`config.mk`:
```
export PLATFORM = ihp-sg13g2
export DESIGN_NAME = input_controller
export DESIGN_NICKNAME = d
export VERILOG_FILES = /design/src/rtl/io_pkg.sv /design/src/rtl/input_debouncer.sv /design/src/rtl/input_controller.sv
export SDC_FILE = /design/constraint.sdc
export NUM_CORES = 1
export LEC_CHECK = 0
export ABC_AREA = 1
export BUFFER_PORTS_ARGS = -buffer_cell sg13g2_buf_4
export CAP_MARGIN = 20
export CORE_AREA = 20 20 83 86
export CTS_CLUSTER_DIAMETER = 200
export CTS_CLUSTER_SIZE = 5
export DETAILED_ROUTE_END_ITERATION = 12
export DIE_AREA = 0 0 103 106
export PLACE_DENSITY_LB_ADDON = 0.3
export SYNTH_ARGS = -nofsm -noshare
export SYNTH_HDL_FRONTEND = slang
export SYNTH_HIERARCHICAL = 1
export SYNTH_SLANG_ARGS = --single-unit
```
`constraint.sdc`:
```
create_clock -name clock -period 1 [get_ports clock]
set_input_delay 0.05 -clock clock [delete_from_list [all_inputs] [get_ports clock]]
set_output_delay 0.05 -clock clock [all_outputs]
set_load 0.02 [all_outputs]
```
`src/rtl/io_pkg.sv`:
```
// Shared FSM state type and default widths for the pushbutton operand input path.
package io_pkg;

    localparam int SW_WIDTH_DEF   = 15;
    localparam int DATA_WIDTH_DEF = 32;

    typedef enum logic [1:0] {
        ST_IDLE    = 2'd0,
        ST_ARMED   = 2'd1,
        ST_PRESSED = 2'd2,
        ST_HOLD    = 2'd3
    } io_state_e;

endpackage

```
`src/rtl/input_debouncer.sv`:
```
// Pushbutton conditioning: 2-flop synchronizer, optional stable-count debounce, edge pulses.
// INPUT_DEBOUNCE_EN selects the debounce counter; otherwise the synchronized level is used directly.
module input_debouncer #(
    parameter int DEBOUNCE_CYCLES = 500000
) (
    input  logic clock,
    input  logic reset,
    input  logic raw_n,
    output logic level,
    output logic press_evt,
    output logic release_evt
);

    logic sync1_q, sync1_d;
    logic sync2_q, sync2_d;
    logic level_prev_q, level_prev_d;
    logic btn;

    if (DEBOUNCE_CYCLES < 1) begin : g_bad_cycles
        $error("input_debouncer: DEBOUNCE_CYCLES must be at least 1");
    end

    assign sync1_d = raw_n;
    assign sync2_d = sync1_q;
    assign btn     = ~sync2_q;

    // Synchronizer resets to the released (high) level so reset never looks like a press.
    always_ff @(posedge clock or posedge reset) begin
        if (reset) begin
            sync1_q <= 1'b1;
            sync2_q <= 1'b1;
        end else begin
            sync1_q <= sync1_d;
            sync2_q <= sync2_d;
        end
    end

`ifdef INPUT_DEBOUNCE_EN
    localparam int CNT_W = $clog2(DEBOUNCE_CYCLES + 1);

    logic [CNT_W-1:0] cnt_q, cnt_d;
    logic             level_q, level_d;

    always_comb begin
        cnt_d   = '0;
        level_d = level_q;
        if (btn != level_q) begin
            if (cnt_q == CNT_W'(DEBOUNCE_CYCLES - 1)) begin
                level_d = btn;
            end else begin
                cnt_d = cnt_q + 1'b1;
            end
        end
    end

    always_ff @(posedge clock or posedge reset) begin
        if (reset) begin
            cnt_q   <= '0;
            level_q <= 1'b0;
        end else begin
            cnt_q   <= cnt_d;
            level_q <= level_d;
        end
    end

    assign level = level_q;
`else
    assign level = btn;
`endif

    assign level_prev_d = level;

    always_ff @(posedge clock or posedge reset) begin
        if (reset) begin
            level_prev_q <= 1'b0;
        end else begin
            level_prev_q <= level_prev_d;
        end
    end

    assign press_evt   =  level & ~level_prev_q;
    assign release_evt = ~level &  level_prev_q;

endmodule

```
`src/rtl/input_controller.sv`:
```
// Operand input controller: waits for a processor request, captures the switch bank on a
// debounced button press and holds it until acknowledged. Debounce enabled by INPUT_DEBOUNCE_EN.
//
//   state      | meaning
//   -----------+--------------------------------------------------------------
//   ST_IDLE    | no request pending; button events ignored
//   ST_ARMED   | request pending, LED on, waiting for a fresh press
//   ST_PRESSED | operand captured, waiting for the button to be released
//   ST_HOLD    | operand valid, waiting for the processor ack
module input_controller
    import io_pkg::*;
#(
    parameter int DEBOUNCE_CYCLES = 500000,
    parameter int SW_WIDTH        = SW_WIDTH_DEF,
    parameter int DATA_WIDTH      = DATA_WIDTH_DEF
) (
    input  logic                  clock,
    input  logic                  reset,
    input  logic                  enter,
    input  logic [SW_WIDTH-1:0]   switches,
    input  logic                  req,
    input  logic                  ack,
    output logic [DATA_WIDTH-1:0] data,
    output logic                  valid,
    output logic                  waiting
);

    io_state_e             state_q, state_d;
    logic [DATA_WIDTH-1:0] data_q, data_d;
    logic                  btn_level;
    logic                  press_evt;
    logic                  release_evt;

    input_debouncer #(
        .DEBOUNCE_CYCLES (DEBOUNCE_CYCLES)
    ) u_debouncer (
        .clock       (clock),
        .reset       (reset),
        .raw_n       (enter),
        .level       (btn_level),
        .press_evt   (press_evt),
        .release_evt (release_evt)
    );

    // A press only counts if it happens while armed, so a button held across req rising
    // never produces a capture.
    always_comb begin
        state_d = state_q;
        data_d  = data_q;
        case (state_q)
            ST_IDLE: begin
                if (req) state_d = ST_ARMED;
            end
            ST_ARMED: begin
                if (!req) begin
                    state_d = ST_IDLE;
                end else if (press_evt && btn_level) begin
                    state_d = ST_PRESSED;
                    data_d  = DATA_WIDTH'($signed(switches));
                end
            end
            ST_PRESSED: begin
                if (release_evt) state_d = ST_HOLD;
            end
            ST_HOLD: begin
                if (ack) state_d = ST_IDLE;
            end
            default: state_d = ST_IDLE;
        endcase
    end

    always_ff @(posedge clock or posedge reset) begin
        if (reset) begin
            state_q <= ST_IDLE;
            data_q  <= '0;
        end else begin
            state_q <= state_d;
            data_q  <= data_d;
        end
    end

    assign data    = data_q;
    assign valid   = (state_q == ST_HOLD);
    assign waiting = (state_q == ST_ARMED) || (state_q == ST_PRESSED);

endmodule
```
`ihp-sg13g2_excerpts/config.mk`:
```
# Some lines of ihp-sg13g2/config.mk
# A value set with ?= is a default, which the design's own settings replace.
export DONT_USE_CELLS += \
sg13g2_lgcp_1 \
sg13g2_sighold \
sg13g2_slgcp_1 \
sg13g2_dfrbp_2
export IO_PLACER_V ?= Metal2
export IO_PLACER_H ?= Metal3
export MIN_ROUTING_LAYER    ?= Metal2
export MAX_ROUTING_LAYER    ?= Metal5
```
`ihp-sg13g2_excerpts/tech.lef`:
```
# Some lines of ihp-sg13g2/lef/sg13g2_tech.lef
LAYER Metal2
  TYPE ROUTING ;
  DIRECTION VERTICAL ;
  PITCH 0.48 ;
  WIDTH 0.20 ;
END Metal2
LAYER Metal3
  TYPE ROUTING ;
  DIRECTION HORIZONTAL ;
  PITCH 0.42 ;
  WIDTH 0.20 ;
END Metal3
LAYER Metal4
  TYPE ROUTING ;
  DIRECTION VERTICAL ;
  PITCH 0.48 ;
  WIDTH 0.20 ;
END Metal4
LAYER Metal5
  TYPE ROUTING ;
  DIRECTION HORIZONTAL ;
  PITCH 0.42 ;
  WIDTH 0.20 ;
END Metal5
# Some lines of ihp-sg13g2/lef/sg13g2_stdcell.lef
SITE CoreSite
  CLASS CORE ;
  SIZE 0.48 BY 3.78 ;
END CoreSite
```
`ihp-sg13g2_excerpts/setRC.tcl`:
```
# Some lines of ihp-sg13g2/setRC.tcl
# kohm/um and pF/um, for estimates until the routed wires are extracted.
set_layer_rc -layer Metal2 -resistance 2.53519E-03 -capacitance 1.69121E-04
set_layer_rc -layer Metal3 -resistance 1.54329E-03 -capacitance 1.82832E-04
set_layer_rc -layer Metal4 -resistance 6.31424E-04 -capacitance 1.66454E-04
set_layer_rc -layer Metal5 -resistance 6.84051E-04 -capacitance 8.57431E-05
set_wire_rc -signal -resistance 2.07259E-03 -capacitance 1.73072E-04
set_wire_rc -clock -resistance 2.48603E-03 -capacitance 1.44812E-04
```
`ihp-sg13g2_excerpts/cells.lib`:
```
/* An excerpt, not the whole library; the values are those that the flow read. It holds, for a
   selection of cell families, the type with the most instances after synthesis (run 1). It also
   covers part of the worst setup path after layout (run 1). Some of that path's arcs have their
   delay table, with only the index points near the path's slews and loads. Where several tables fit
   an arc's edges, the slowest sets its delay; tables that set no delay on this path are left out.
   Further tables are examples, with their first few index points only. Everything else is left out.
   */
/* ihp-sg13g2/lib/sg13g2_stdcell_typ_1p20V_25C.lib */
library (sg13g2_stdcell_typ_1p20V_25C) {
  delay_model : table_lookup;
  capacitive_load_unit (1,pf);
  leakage_power_unit : "1pW";
  time_unit : "1ns";
  voltage_unit : "1V";
  nom_temperature : 25;
  nom_voltage : 1.2;
  operating_conditions (sg13g2_stdcell_typ_1p20V_25C) {
    process : 1;
    temperature : 25;
    voltage : 1.2;
  }
  lu_table_template (TIMING_DELAY_7x7ds1) {
    variable_1 : input_net_transition;
    variable_2 : total_output_net_capacitance;
  }
  power_lut_template (passive_POWER_7x1ds1) {
    variable_1 : input_transition_time;
  }
  cell (sg13g2_buf_1) {
    area : 7.2576;
    cell_leakage_power : 110.317;
    pin (X) {
      direction : "output";
      function : "A";
      timing () {
        related_pin : "A";
        timing_sense : positive_unate;
        timing_type : combinational;
        cell_rise (TIMING_DELAY_7x7ds1) {
          index_1 ("0.0186, 0.0966");
          index_2 ("0.001, 0.0234, 0.039");
          values ( \
            "0.0497009, 0.115315, 0.158891", \
            "0.0829743, 0.149228, 0.192875" \
          );
        }
      }
    }
    pin (A) {
      direction : "input";
      capacitance : 0.00226339;
    }
  }
  cell (sg13g2_dfrbpq_1) {
    area : 48.9888;
    cell_leakage_power : 510.516;
    pin (Q) {
      direction : "output";
      function : "IQ";
    }
    pin (CLK) {
      direction : "input";
      capacitance : 0.00276968;
      internal_power () {
        rise_power (passive_POWER_7x1ds1) {
          index_1 ("0.0186, 0.0966, 0.174");
          values ( \
            "0.0110468, 0.0106605, 0.0106869" \
          );
        }
      }
    }
    pin (D) {
      direction : "input";
      capacitance : 0.00141962;
    }
    pin (RESET_B) {
      direction : "input";
      capacitance : 0.00508666;
    }
    ff (IQ,IQN) {
      clear : "RESET_B'";
      clocked_on : "CLK";
      next_state : "D";
    }
  }
  cell (sg13g2_dfrbpq_2) {
    area : 50.8032;
    pin (Q) {
      direction : "output";
      function : "IQ";
      timing () {
        related_pin : "CLK";
        timing_sense : non_unate;
        timing_type : rising_edge;
        cell_rise (TIMING_DELAY_7x7ds1) {
          index_1 ("0.0186, 0.0966");
          index_2 ("0.001, 0.0468, 0.078");
          values ( \
            "0.167479, 0.239245, 0.282804", \
            "0.205028, 0.276785, 0.320311" \
          );
        }
      }
    }
    pin (CLK) {
      direction : "input";
      capacitance : 0.00277906;
    }
    pin (D) {
      direction : "input";
      capacitance : 0.00142328;
    }
    pin (RESET_B) {
      direction : "input";
      capacitance : 0.00513072;
    }
    ff (IQ,IQN) {
      clear : "RESET_B'";
      clocked_on : "CLK";
      next_state : "D";
    }
  }
  cell (sg13g2_inv_1) {
    area : 5.4432;
    cell_leakage_power : 63.0032;
    pin (Y) {
      direction : "output";
      function : "!(A)";
    }
    pin (A) {
      direction : "input";
      capacitance : 0.00286745;
    }
  }
  cell (sg13g2_inv_2) {
    area : 7.2576;
    pin (Y) {
      direction : "output";
      function : "!(A)";
      timing () {
        related_pin : "A";
        timing_sense : negative_unate;
        timing_type : combinational;
        cell_fall (TIMING_DELAY_7x7ds1) {
          index_1 ("0.0186, 0.0966, 0.174");
          index_2 ("0.001, 0.0468");
          values ( \
            "0.0173028, 0.0716669", \
            "0.0342181, 0.117249", \
            "0.0429622, 0.15119" \
          );
        }
      }
    }
    pin (A) {
      direction : "input";
      capacitance : 0.00567488;
    }
  }
  cell (sg13g2_mux2_1) {
    area : 18.144;
    cell_leakage_power : 246.339;
    pin (X) {
      direction : "output";
      function : "(!S*A0)+(S*A1)";
    }
    pin (A0) {
      direction : "input";
      capacitance : 0.00278055;
    }
    pin (A1) {
      direction : "input";
      capacitance : 0.00288461;
    }
    pin (S) {
      direction : "input";
      capacitance : 0.00505031;
    }
  }
  cell (sg13g2_mux2_2) {
    area : 19.9584;
    pin (X) {
      direction : "output";
      function : "(!S*A0)+(S*A1)";
      timing () {
        related_pin : "S";
        timing_sense : negative_unate;
        timing_type : combinational;
        when : "(A0 * !A1)";
        cell_fall (TIMING_DELAY_7x7ds1) {
          index_1 ("0.0186, 0.0966");
          index_2 ("0.001, 0.0468, 0.078");
          values ( \
            "0.15996, 0.238554, 0.27659", \
            "0.193317, 0.272163, 0.310003" \
          );
        }
      }
    }
    pin (A0) {
      direction : "input";
      capacitance : 0.00277208;
    }
    pin (A1) {
      direction : "input";
      capacitance : 0.00287527;
    }
    pin (S) {
      direction : "input";
      capacitance : 0.00504218;
    }
  }
  cell (sg13g2_nand2_1) {
    area : 7.2576;
    cell_leakage_power : 81.2456;
    pin (Y) {
      direction : "output";
      function : "!(A*B)";
      timing () {
        related_pin : "A";
        timing_sense : negative_unate;
        timing_type : combinational;
        cell_fall (TIMING_DELAY_7x7ds1) {
          index_1 ("0.0186, 0.0966");
          index_2 ("0.001, 0.0234");
          values ( \
            "0.0301493, 0.124142", \
            "0.0529312, 0.165599" \
          );
        }
      }
    }
    pin (A) {
      direction : "input";
      capacitance : 0.00288593;
    }
    pin (B) {
      direction : "input";
      capacitance : 0.00297812;
    }
  }
  cell (sg13g2_nor2_2) {
    area : 10.8864;
    pin (Y) {
      direction : "output";
      function : "!(A+B)";
      timing () {
        related_pin : "A";
        timing_sense : negative_unate;
        timing_type : combinational;
        cell_rise (TIMING_DELAY_7x7ds1) {
          index_1 ("0.0186, 0.0966");
          index_2 ("0.001, 0.0234");
          values ( \
            "0.0393946, 0.106203", \
            "0.0627281, 0.136898" \
          );
        }
      }
    }
    pin (A) {
      direction : "input";
      capacitance : 0.00580332;
    }
    pin (B) {
      direction : "input";
      capacitance : 0.00560432;
    }
  }
}
```
Cells and area after synthesis (run 1), for the excerpt's cell types --
Cells by type:
- dfrbpq_1 | count 20, area 979.8 sq um
- buf_1 | count 17, area 123.4 sq um
- mux2_1 | count 10, area 181.4 sq um
- nand2_1 | count 6, area 43.5 sq um
- inv_1 | count 6, area 32.7 sq um
- mux2_2 | count 5, area 99.8 sq um
- nor2_2 | count 3, area 32.7 sq um
- inv_2 | count 2, area 14.5 sq um
- other types (8) | count 14, area 150.6 sq um
- total | count 83, area 1658.4 sq um

Worst setup path after layout (run 1), arc by arc --
Loads are pin plus wire capacitance. Wire resistance can move a delay away from a plain table lookup.
Launch: kind register to register, launch clock arrival 0.1789 ns
Arcs:
- dfrbpq_2 | arc CLK->Q, transitions rise->rise, input wire delay 0.0000 ns, input slew 0.0517 ns, fanout 4, output load 0.0194 pF, cell delay 0.2122 ns, arrival at the output 0.3910 ns
- inv_2 | arc A->Y, transitions rise->fall, input wire delay 0.0001 ns, input slew 0.0517 ns, fanout 1, output load 0.0060 pF, cell delay 0.0317 ns, arrival at the output 0.4228 ns
- nor2_2 | arc B->Y, transitions fall->rise, input wire delay 0.0000 ns, input slew 0.0206 ns, fanout 1, output load 0.0036 pF, cell delay 0.0394 ns, arrival at the output 0.4622 ns
- nand2_1 | arc A->Y, transitions rise->fall, input wire delay 0.0000 ns, input slew 0.0349 ns, fanout 3, output load 0.0146 pF, cell delay 0.0942 ns, arrival at the output 0.5564 ns
- nor2_2 | arc A->Y, transitions fall->rise, input wire delay 0.0001 ns, input slew 0.0938 ns, fanout 3, output load 0.0106 pF, cell delay 0.0936 ns, arrival at the output 0.6502 ns
- buf_1 | arc A->X, transitions rise->rise, input wire delay 0.0001 ns, input slew 0.0716 ns, fanout 3, output load 0.0198 pF, cell delay 0.1275 ns, arrival at the output 0.7778 ns
- mux2_2 | arc S->X, transitions rise->fall, input wire delay 0.0002 ns, input slew 0.0884 ns, fanout 1, output load 0.0047 pF, cell delay 0.1962 ns, arrival at the output 0.9742 ns
At the end point: arrival time 0.9742 ns, data required time 1.0652 ns, setup slack 0.0910 ns

==> run metrics, run 1 <==
Nets=156; HP Class=primary input to flop; Finished Layout Cells=134; Antenna Violating Nets Remaining=0; Die ar.=~11,000 um^2; worst skew pair latency=0.18 ns; Syn. warnings=4; Multi-input gate area=between 400 and 500 um^2; max_slew headroom=92.5%; Metal4 wire len=22 um; total grt overflow=0; Arr. time, crit path=0.97 ns; Num CTS Buffers=5; # H-tree levels=2; vias in the first global route=745; Detailed Route WL=~3700 um; most used cell along the critical path=nor2_2; synthesized instance count=83; row cnt=16; Max-Cap Viols=0; DP Wirelength=3220 um; Worst Setup EP=data[14]; peak per-stage delay on the critical path=around 0.21 ns; Bufs on Longest Clock Path=2; Unique masters post-synth=16; crit path buf inv count=2; worst-path maximum fanout=4; syn avg cell area=20.0 um^2; via count=657; first-pass detailed-route iteration total=4; R2R setup slack=0.09 ns; Tmin final=0.909 ns; Reg area=982 um^2; clock skew=between 0.0015 and 0.002 ns; Worst R2R End=data[14]; endpoints failing hold=0; largest net degree at the start of global routing=9; Post-Synthesis Cell Area=1660 um^2; initial antenna violation count=0; WP depth=6; f_max=about 1.1 GHz; sequential cell area fraction in the yosys report=59.1%; status=finished, final reports clean; CP max stage cell=dfrbpq_2; fin worst setup slack=0.0910 ns; WL Metal2=between 1500 and 2000 um; Worst setup EP type=flop; critical path class=flop to flop; Port Buffers=53; Inserted Diodes=0; syn nets=103; TritonCTS Sinks=20; first-pass GRT wire length=5440 um; placed cell count=128; Ports=54; Root Buffer Master=buf_2; placer congestion estimate=0.574; Top delay family on crit path=simple AND/OR/NAND/NOR gates; VDD IR max=4.59 mV; RSZ-0062 raised after global routing=no; share of cells above drive strength 1=53.7%; Pleak=108 nW; Die Ht=~110 um; Via density=just under 5; num tapcells=0; max-fanout violation count=0; CP Launch Type=flop; Final setup viols=0; Syn-to-layout area delta=46.3%; Core Region=about 3800 um^2; setup TNS=0 ns; period utilization=approximately nine tenths; Tightest Pin Transition=0.189 ns; worst setup path startpoint=u_debouncer/sync2_q; Metal3 WL=1700 um; Worst EP required=between 1 and 1.5 ns; clk slew on worst S/H paths=0.05 ns; Die Wd=103 um; RR Startpoint=u_debouncer/sync2_q; CTS tree=done; drc violations=0; DR iter-0 viols=20; Initial Util=43.9%; crit-path cells=inv_2 -> nor2_2 -> nand2_1 -> nor2_2 -> buf_1 -> mux2_2; pre-CTS WS=~0.028 ns; Layout fillers=182; Seq cells post-synth=20; R2R depth=6; final max-slew violation count=0; WL/cell=~27 um; PD cells=between 1000 and 1500 nW/um^2; GRT Util Overall=4.82%
==> cells in the final DEF (no fill, tap or decap) <==
| cell type | instances |
|---|---|
| nand3b_1 | 1 |
| inv_1 | 6 |
| mux2_1 | 10 |
| o21ai_1 | 2 |
| buf_1 | 8 |
| nor2_1 | 1 |
| buf_2 | 6 |
| dfrbpq_1 | 19 |
| inv_4 | 1 |
| inv_2 | 2 |
| buf_4 | 54 |
| xor2_1 | 1 |
| dfrbpq_2 | 1 |
| nor2b_1 | 2 |
| nand2_1 | 6 |
| nand3_1 | 5 |
| mux2_2 | 5 |
| dlygate4sd3_1 | 1 |
| nor2_2 | 3 |
==> kinds of logic (layout without fill, tap and decap cells) <==
family / count (synthesis) / count (layout) / share of synthesized area (%)
buf+inv: 27 / 78 / 12.4
flops: 20 / 20 / 59.1
simple gates: 18 / 18 / 9.63
mux: 15 / 15 / 17.0
compound gates: 2 / 2 / 1.09
xor+xnor: 1 / 1 / 0.875
==> report_power, final <==
group          internal [mW]  switching (mW)
logic                  0.849           0.767
registers               1.51           0.127
clock network         0.0991           0.146
total                   2.46            1.04
==> routing by layer <==
metal	up-vias	share of wire [%]	GRT usage [%]
Metal5	-	0	0
Metal1	370	-	-
Metal3	6	46	7.67
Metal2	281	53	12.3
Metal4	0	0.60	0
==> synth_stat cells <==
| cell type | instances | share of area, % |
|---|---|---|
| dfrbpq_1 | 20 | 59 |
| buf_1 | 17 | 7.4 |
| mux2_1 | 10 | 11 |
| inv_1 | 6 | 2.0 |
| nand2_1 | 6 | 2.6 |
| mux2_2 | 5 | 6.0 |
| nand3_1 | 5 | 2.7 |
| nor2_2 | 3 | 2.0 |
| inv_2 | 2 | 0.88 |
| nor2b_1 | 2 | 1.1 |
| o21ai_1 | 2 | 1.1 |
| buf_8 | 1 | 1.4 |
| inv_4 | 1 | 0.66 |
| nand3b_1 | 1 | 0.77 |
| nor2_1 | 1 | 0.44 |
| xor2_1 | 1 | 0.88 |
==> how the worst min path moves through the flow <==
stage                 startpoint                   to  slack, ns  cells past startpoint
floorplan                  enter  u_debouncer/sync1_q       0.10                      1
global placement           enter  u_debouncer/sync1_q       0.17                      2
detailed placement         enter  u_debouncer/sync1_q       0.17                      2
CTS                 switches[10]             data[10]       0.05                      2
global route        switches[10]             data[10]       0.04                      2
finish               switches[0]              data[0]       0.06                      2
==> through the flow <==
step | util [%] | cell area, um^2 | hold WS [ns] | power, mW
2_1_floorplan | - | 1660 | 0.101 | 2.45
6_report | 64.3 | 2430 | 0.0557 | 3.50
5_1_grt | 64.3 | 2430 | 0.0396 | 3.67
3_5_place_dp | 62.4 | 2360 | 0.174 | 3.30
4_1_cts | 64.0 | 2420 | 0.0505 | 3.55
3_3_place_gp | 62.4 | 2360 | 0.173 | 3.25
==> final cells by class <==
type	count	area share (%)
flip-flops and latches	20	40.5
multi-input cells	36	19.5
inverters	9	2.39
repair buffers	64	35.8
clock buffers	5	1.87
==> flip-flops by register name (all words and copies together), names as in the netlist <==
register and flops:
data 15, u_debouncer/sync1_q 1, state_q 2, u_debouncer/level_prev_q 1
u_debouncer/sync2_q 1
==> what timing repair did <==
action / in CTS / in global routing
endpoints found under the hold margin: 1 / 0
hold buffers: 1 / 0
setup endpoints to repair: 0 / 15
setup buffers: 0 / 0
resized for setup: 0 / 3
(Power assumes the default switching activity.)
==> inputs of run 2 (changes only) <==
Settings changed: SYNTH_HIERARCHICAL 1 to unset.
==> run metrics, run 2 <==
row cnt=16; endpoints failing hold=0; Tmin final=0.885 ns; syn avg cell area=15.9 um^2; Reg area=982 um^2; CTS tree=done; first-pass detailed-route iteration total=3; Unique masters post-synth=15; vias in the first global route=822; crit path buf inv count=1; Initial Util=~44%; max_slew headroom=93.5%; most frequent cells after synthesis=32 x nand2_1, 20 x dfrbpq_1, 17 x buf_1; clock skew=roughly 0.0018 ns; Syn-to-layout area delta=48.2%; fin util=64.5%; placer congestion estimate=0.591; GRT Util Overall=4.99%; Worst EP required=1.08 ns; PD cells=~1500 nW/um^2; Post-Layout Inst Area=2430 um^2; CP Launch Type=flop; Top delay family on crit path=simple AND/OR/NAND/NOR gates; DR iter-0 viols=28; RSZ-0062 raised after global routing=no; Yosys top cell by area=dfrbpq_1; Multi-input gate area=~470 um^2; Metal4 wire len=~18 um; status=finished, final reports clean; Syn. warnings=1; sequential cell area fraction in the yosys report=59.7%; Pleak=108 nW; Arr. time, crit path=0.96 ns; Max-Cap Viols=0; ys flop type=dfrbpq_1; synthesized instance count=103; Metal3 WL=between 1500 and 2000 um; most frequent cell after synthesis=nand2_1; Layout fillers=179; worst skew pair latency=0.19 ns; TritonCTS Sinks=20; DP Wirelength=between 3000 and 4000 um; WL Metal2=about 1600 um; Bufs on Longest Clock Path=2; Detailed Route WL=3640 um; peak per-stage delay on the critical path=0.24 ns; total grt overflow=0; top post-synthesis cells by area=dfrbpq_1 60%, nand2_1 14%, nand3_1 8.3%; via count=about 760; Inserted Diodes=0; syn nets=123; most frequent cells in the layout=54 x buf_4, 32 x nand2_1, 19 x dfrbpq_1; crit-path cells=nand2_2 -> nor2b_2 -> buf_1 -> nand3_1 -> nand2_1; Port Buffers=53; largest net degree at the start of global routing=9; drc violations=0; VDD IR max=15.3 mV; most common cell after layout, fill and taps aside=buf_4; CP max stage cell=dfrbpq_1; Final setup viols=0; period utilization=88.5%; max-fanout violation count=0; HP Class=primary input to flop; worst-path maximum fanout=8; Post-Synthesis Cell Area=1640 um^2; setup TNS=0 ns; clk slew on worst S/H paths=0.05 ns; Worst setup EP type=flop; Root Buffer Master=buf_2; DR top layer=Metal4; Die ar.=10,900 um^2; initial antenna violation count=0; area share of the leading cell type in the synthesized netlist=59.7%; max reg flops=15; first-pass GRT wire length=5560 um; # H-tree levels=2; Ports=54; placed cell area=2350 um^2; share of cells above drive strength 1=43.5%; Nets=around 180; Die Ht=106 um; num tapcells=0; f_max=1.13 GHz; Core Region=3770 um^2; Antenna Violating Nets Remaining=0; Die Wd=103 um; final max-slew violation count=0; Tightest Pin Transition=0.164 ns; Num CTS Buffers=5; WL/cell=23.7 um; critical path class=flop to flop; Via density=a little under 5; Seq cells post-synth=20
==> run 2: changes by cell type in the layout (fill, tap and decap cells not counted), sizes merged, moves of 3 or more <==
cell	previous run	this run
inv	9	5
nand3	5	15
nand2	6	34
nor2	4	1
mux2	15	0
buf	68	71
==> run 2: final timing paths <==
kind | from | endpoint | slack [ns] | depth (start not counted)
worst max-delay path | state_q[0] | data[11] | 0.12 | 5
worst min-delay path | switches[13] | data[13] | 0.02 | 3
worst max register to register | state_q[0] | data[11] | 0.12 | 5
worst min register to register | u_debouncer.sync1_q | u_debouncer.sync2_q | 0.20 | 0
max in group asynchronous | reset | data[8] | 0.64 | 3
min in group asynchronous | reset | u_debouncer.sync1_q | 0.16 | 2
==> run 2: cell families after synthesis <==
kind of cell,synth area share [%]
flops,59.7
compound gates,1.66
xor+xnor,0.884
buf+inv,11.7
simple gates,26.1
==> run 2: stage by stage <==
| stage | power (mW) | std cells | setup WS, ns | hold WS, ns |
|---|---|---|---|---|
| 2_1_floorplan | 2.43 | 103 | 0.204 | 0.101 |
| 3_3_place_gp | 3.29 | 146 | 0.150 | 0.172 |
| 3_5_place_dp | 3.31 | 146 | 0.0908 | 0.177 |
| 4_1_cts | 3.57 | 152 | 0.0480 | 0.0140 |
| 5_1_grt | 3.73 | 154 | 0.00101 | 0.000580 |
| 6_report | 3.53 | 154 | 0.115 | 0.0215 |
==> run 2: what timing repair did <==
item	in CTS	in global routing
hold buffers	1	0
gates resized for setup	0	1
setup endpoints to repair	0	12
hold endpoints to repair	1	0
setup buffers	0	2
==> run 2: area by class of cell <==
cell class              instances  area share (%)
clock buffers                   5            1.86
repair buffers                 67            37.4
multi-input cells              57            19.3
flip-flops and latches         20            40.3
inverters                       5            1.12
==> run 2: power by group <==
group | total, mW | internal (mW) | switching [mW]
clock network | 0.253 | 0.0991 | 0.154
registers | 1.68 | 1.54 | 0.147
logic | 1.60 | 0.811 | 0.787
==> run 2: routing by layer <==
metal	up-vias	global-route usage, %
Metal1	425	-
Metal2	330	10.9
Metal3	4	9.22
Metal4	0	0
Metal5	-	0
==> run 2: tightest hold or removal path: stages <==
cell     delay [ns]
buf_4          0.06
nand3_1        0.04
nand2_1        0.04
==> inputs of run 3 (changes only) <==
--- a/config.mk
+++ b/config.mk
@@ -15,2 +15,3 @@
 export DIE_AREA = 0 0 103 106
+export HOLD_SLACK_MARGIN = 0.05
 export PLACE_DENSITY_LB_ADDON = 0.3
--- a/constraint.sdc
+++ b/constraint.sdc
@@ -3,2 +3,2 @@
 set_output_delay 0.05 -clock clock [all_outputs]
-set_load 0.02 [all_outputs]
+set_load 0.005 [all_outputs]
==> run metrics, run 3 (synthesis gave the netlist of run 2 again) <==
status=finished, final reports clean; Tightest Pin Transition=0.164 ns; CTS tree=done; Worst setup EP type=flop; largest net degree at the start of global routing=9; max_slew headroom=between 90% and 100%; max reg flops=15; Sequential Power Share=52.3%; Syn-to-layout area delta=63.1%; Port Buffers=53; Initial Util=43.5%; clock skew=0.00171 ns; share of cells above drive strength 1=39.6%; first-pass GRT wire length=6060 um; Die Wd=103 um; period utilization=88.2%; VDD IR max=10.9 mV; via count=about 820; Worst EP required=1.08 ns; setup TNS=0 ns; worst hold endpoint=state_q[0]; hold_ws=about 0.11 ns; Max-Cap Viols=0; Root Buffer Master=buf_2; endpoints failing hold=0; Inserted Diodes=0; P_sw=0.745 mW; most common cell after layout, fill and taps aside=buf_4; RSZ-0062 raised after global routing=no; clk slew on worst S/H paths=0.05 ns; Arr. time, crit path=between 0.9 and 1 ns; CP Launch Type=flop; WL/cell=roughly 23 um; f_max=1.13 GHz; Tmin final=~0.88 ns; num tapcells=0; initial antenna violation count=0; max-fanout violation count=0; critical path class=flop to flop; net switching share of the total power=between 20% and 30%; Core Region=between 3000 and 4000 um^2; PD cells=1200 nW/um^2; first-pass detailed-route iteration total=2; Pleak=97.4 nW; DP Wirelength=3140 um; HP Class=primary input to flop; total grt overflow=0; Nets=191; Clock Power Share=7.9%; R2R depth=5; vias in the first global route=887; R2R setup slack=about 0.12 ns; Ports=54; worst-path maximum fanout=8; Bufs on Longest Clock Path=2; # H-tree levels=2; Via density=4.86; TritonCTS Sinks=20; Pint=2.47 mW; final max-slew violation count=0; Detailed Route WL=about 4000 um; Die Ht=between 100 and 150 um; placer congestion estimate=0.591; RR Startpoint=state_q[0]; row cnt=16; Comb pwr share=39.8%; Final setup viols=0; Antenna Violating Nets Remaining=0; drc violations=0; beginning of the worst hold path=ack; worst skew pair latency=0.19 ns; most frequent cells in the layout=54 x buf_4, 32 x nand2_1, 20 x dfrbpq_1; Num CTS Buffers=5; GRT Util Overall=5.40%; Die ar.=between 10,000 and 15,000 um^2; Worst R2R End=data[11]; Hold Crit Depth=4; DR iter-0 viols=47
## run 3: cell count changes in the layout (fill, tap and decap cells not counted)
cell | before | now
dfrbpq_2 | 1 | 0
buf_2 | 8 | 9
buf_1 | 8 | 7
dlygate4sd3_1 | 1 | 16
dfrbpq_1 | 19 | 20
## run 3: critical path, stage by stage (launching register included)
cell,delay (ns)
dfrbpq_1,0.24
nand2_2,0.08
nor2b_2,0.11
buf_1,0.18
nand3_1,0.10
nand2_1,0.05
## run 3: layout make-up
type,instances,area (um^2)
Multi-Input combinational cell,57,470
Timing Repair Buffer,82,1160
Inverter,5,27.2
Sequential cell,20,980
Clock buffer,5,45.4
Fill cell,161,1100
## run 3: layer usage
| layer | global-route usage (%) | wire, um | up-vias |
|---|---|---|---|
| Metal1 | - | - | 455 |
| Metal2 | 12.9 | 1930 | 359 |
| Metal3 | 9.25 | 2010 | 8 |
| Metal4 | 0 | 34 | 0 |
| Metal5 | 0 | 0 | - |
## run 3: worst max-delay path by stage
stage                     cells past startpoint        to  startpoint
after floorplan                               6   data[0]  state_q[0]
after global placement                        5  data[11]  state_q[0]
after detailed placement                      6  data[14]  state_q[0]
after CTS                                     3  data[16]    data[14]
after global routing                          5   data[7]  state_q[0]
final                                         5  data[11]  state_q[0]
## run 3: repair_timing
action	4_1_cts	5_1_grt
setup buffers	0	2
hold buffers	16	0
hold endpoints to repair	16	0
setup endpoints to repair	0	12
resized for setup	0	1
## run 3: power groups by stage
stage               clock, mW  combinational [mW]  sequential, mW
global route            0.303                1.40            1.71
floorplan                   0               0.385            1.68
detailed placement          0                1.25            1.70
finish                  0.253                1.28            1.68
CTS                     0.262                1.29            1.68
global placement            0                1.23            1.69
## run 3: stage by stage
stage | cell area (um^2) | setup WS [ns] | power (mW) | instances | util, %
floorplan | 1640 | 0.208 | 2.07 | 103 | -
global placement | 2350 | 0.150 | 2.92 | 146 | 62.4
detailed placement | 2350 | 0.0908 | 2.95 | 146 | 62.4
CTS | 2660 | 0.0613 | 3.24 | 167 | 70.5
global route | 2680 | 0.00135 | 3.40 | 169 | 71.0
finish | 2680 | 0.118 | 3.21 | 169 | 71.0
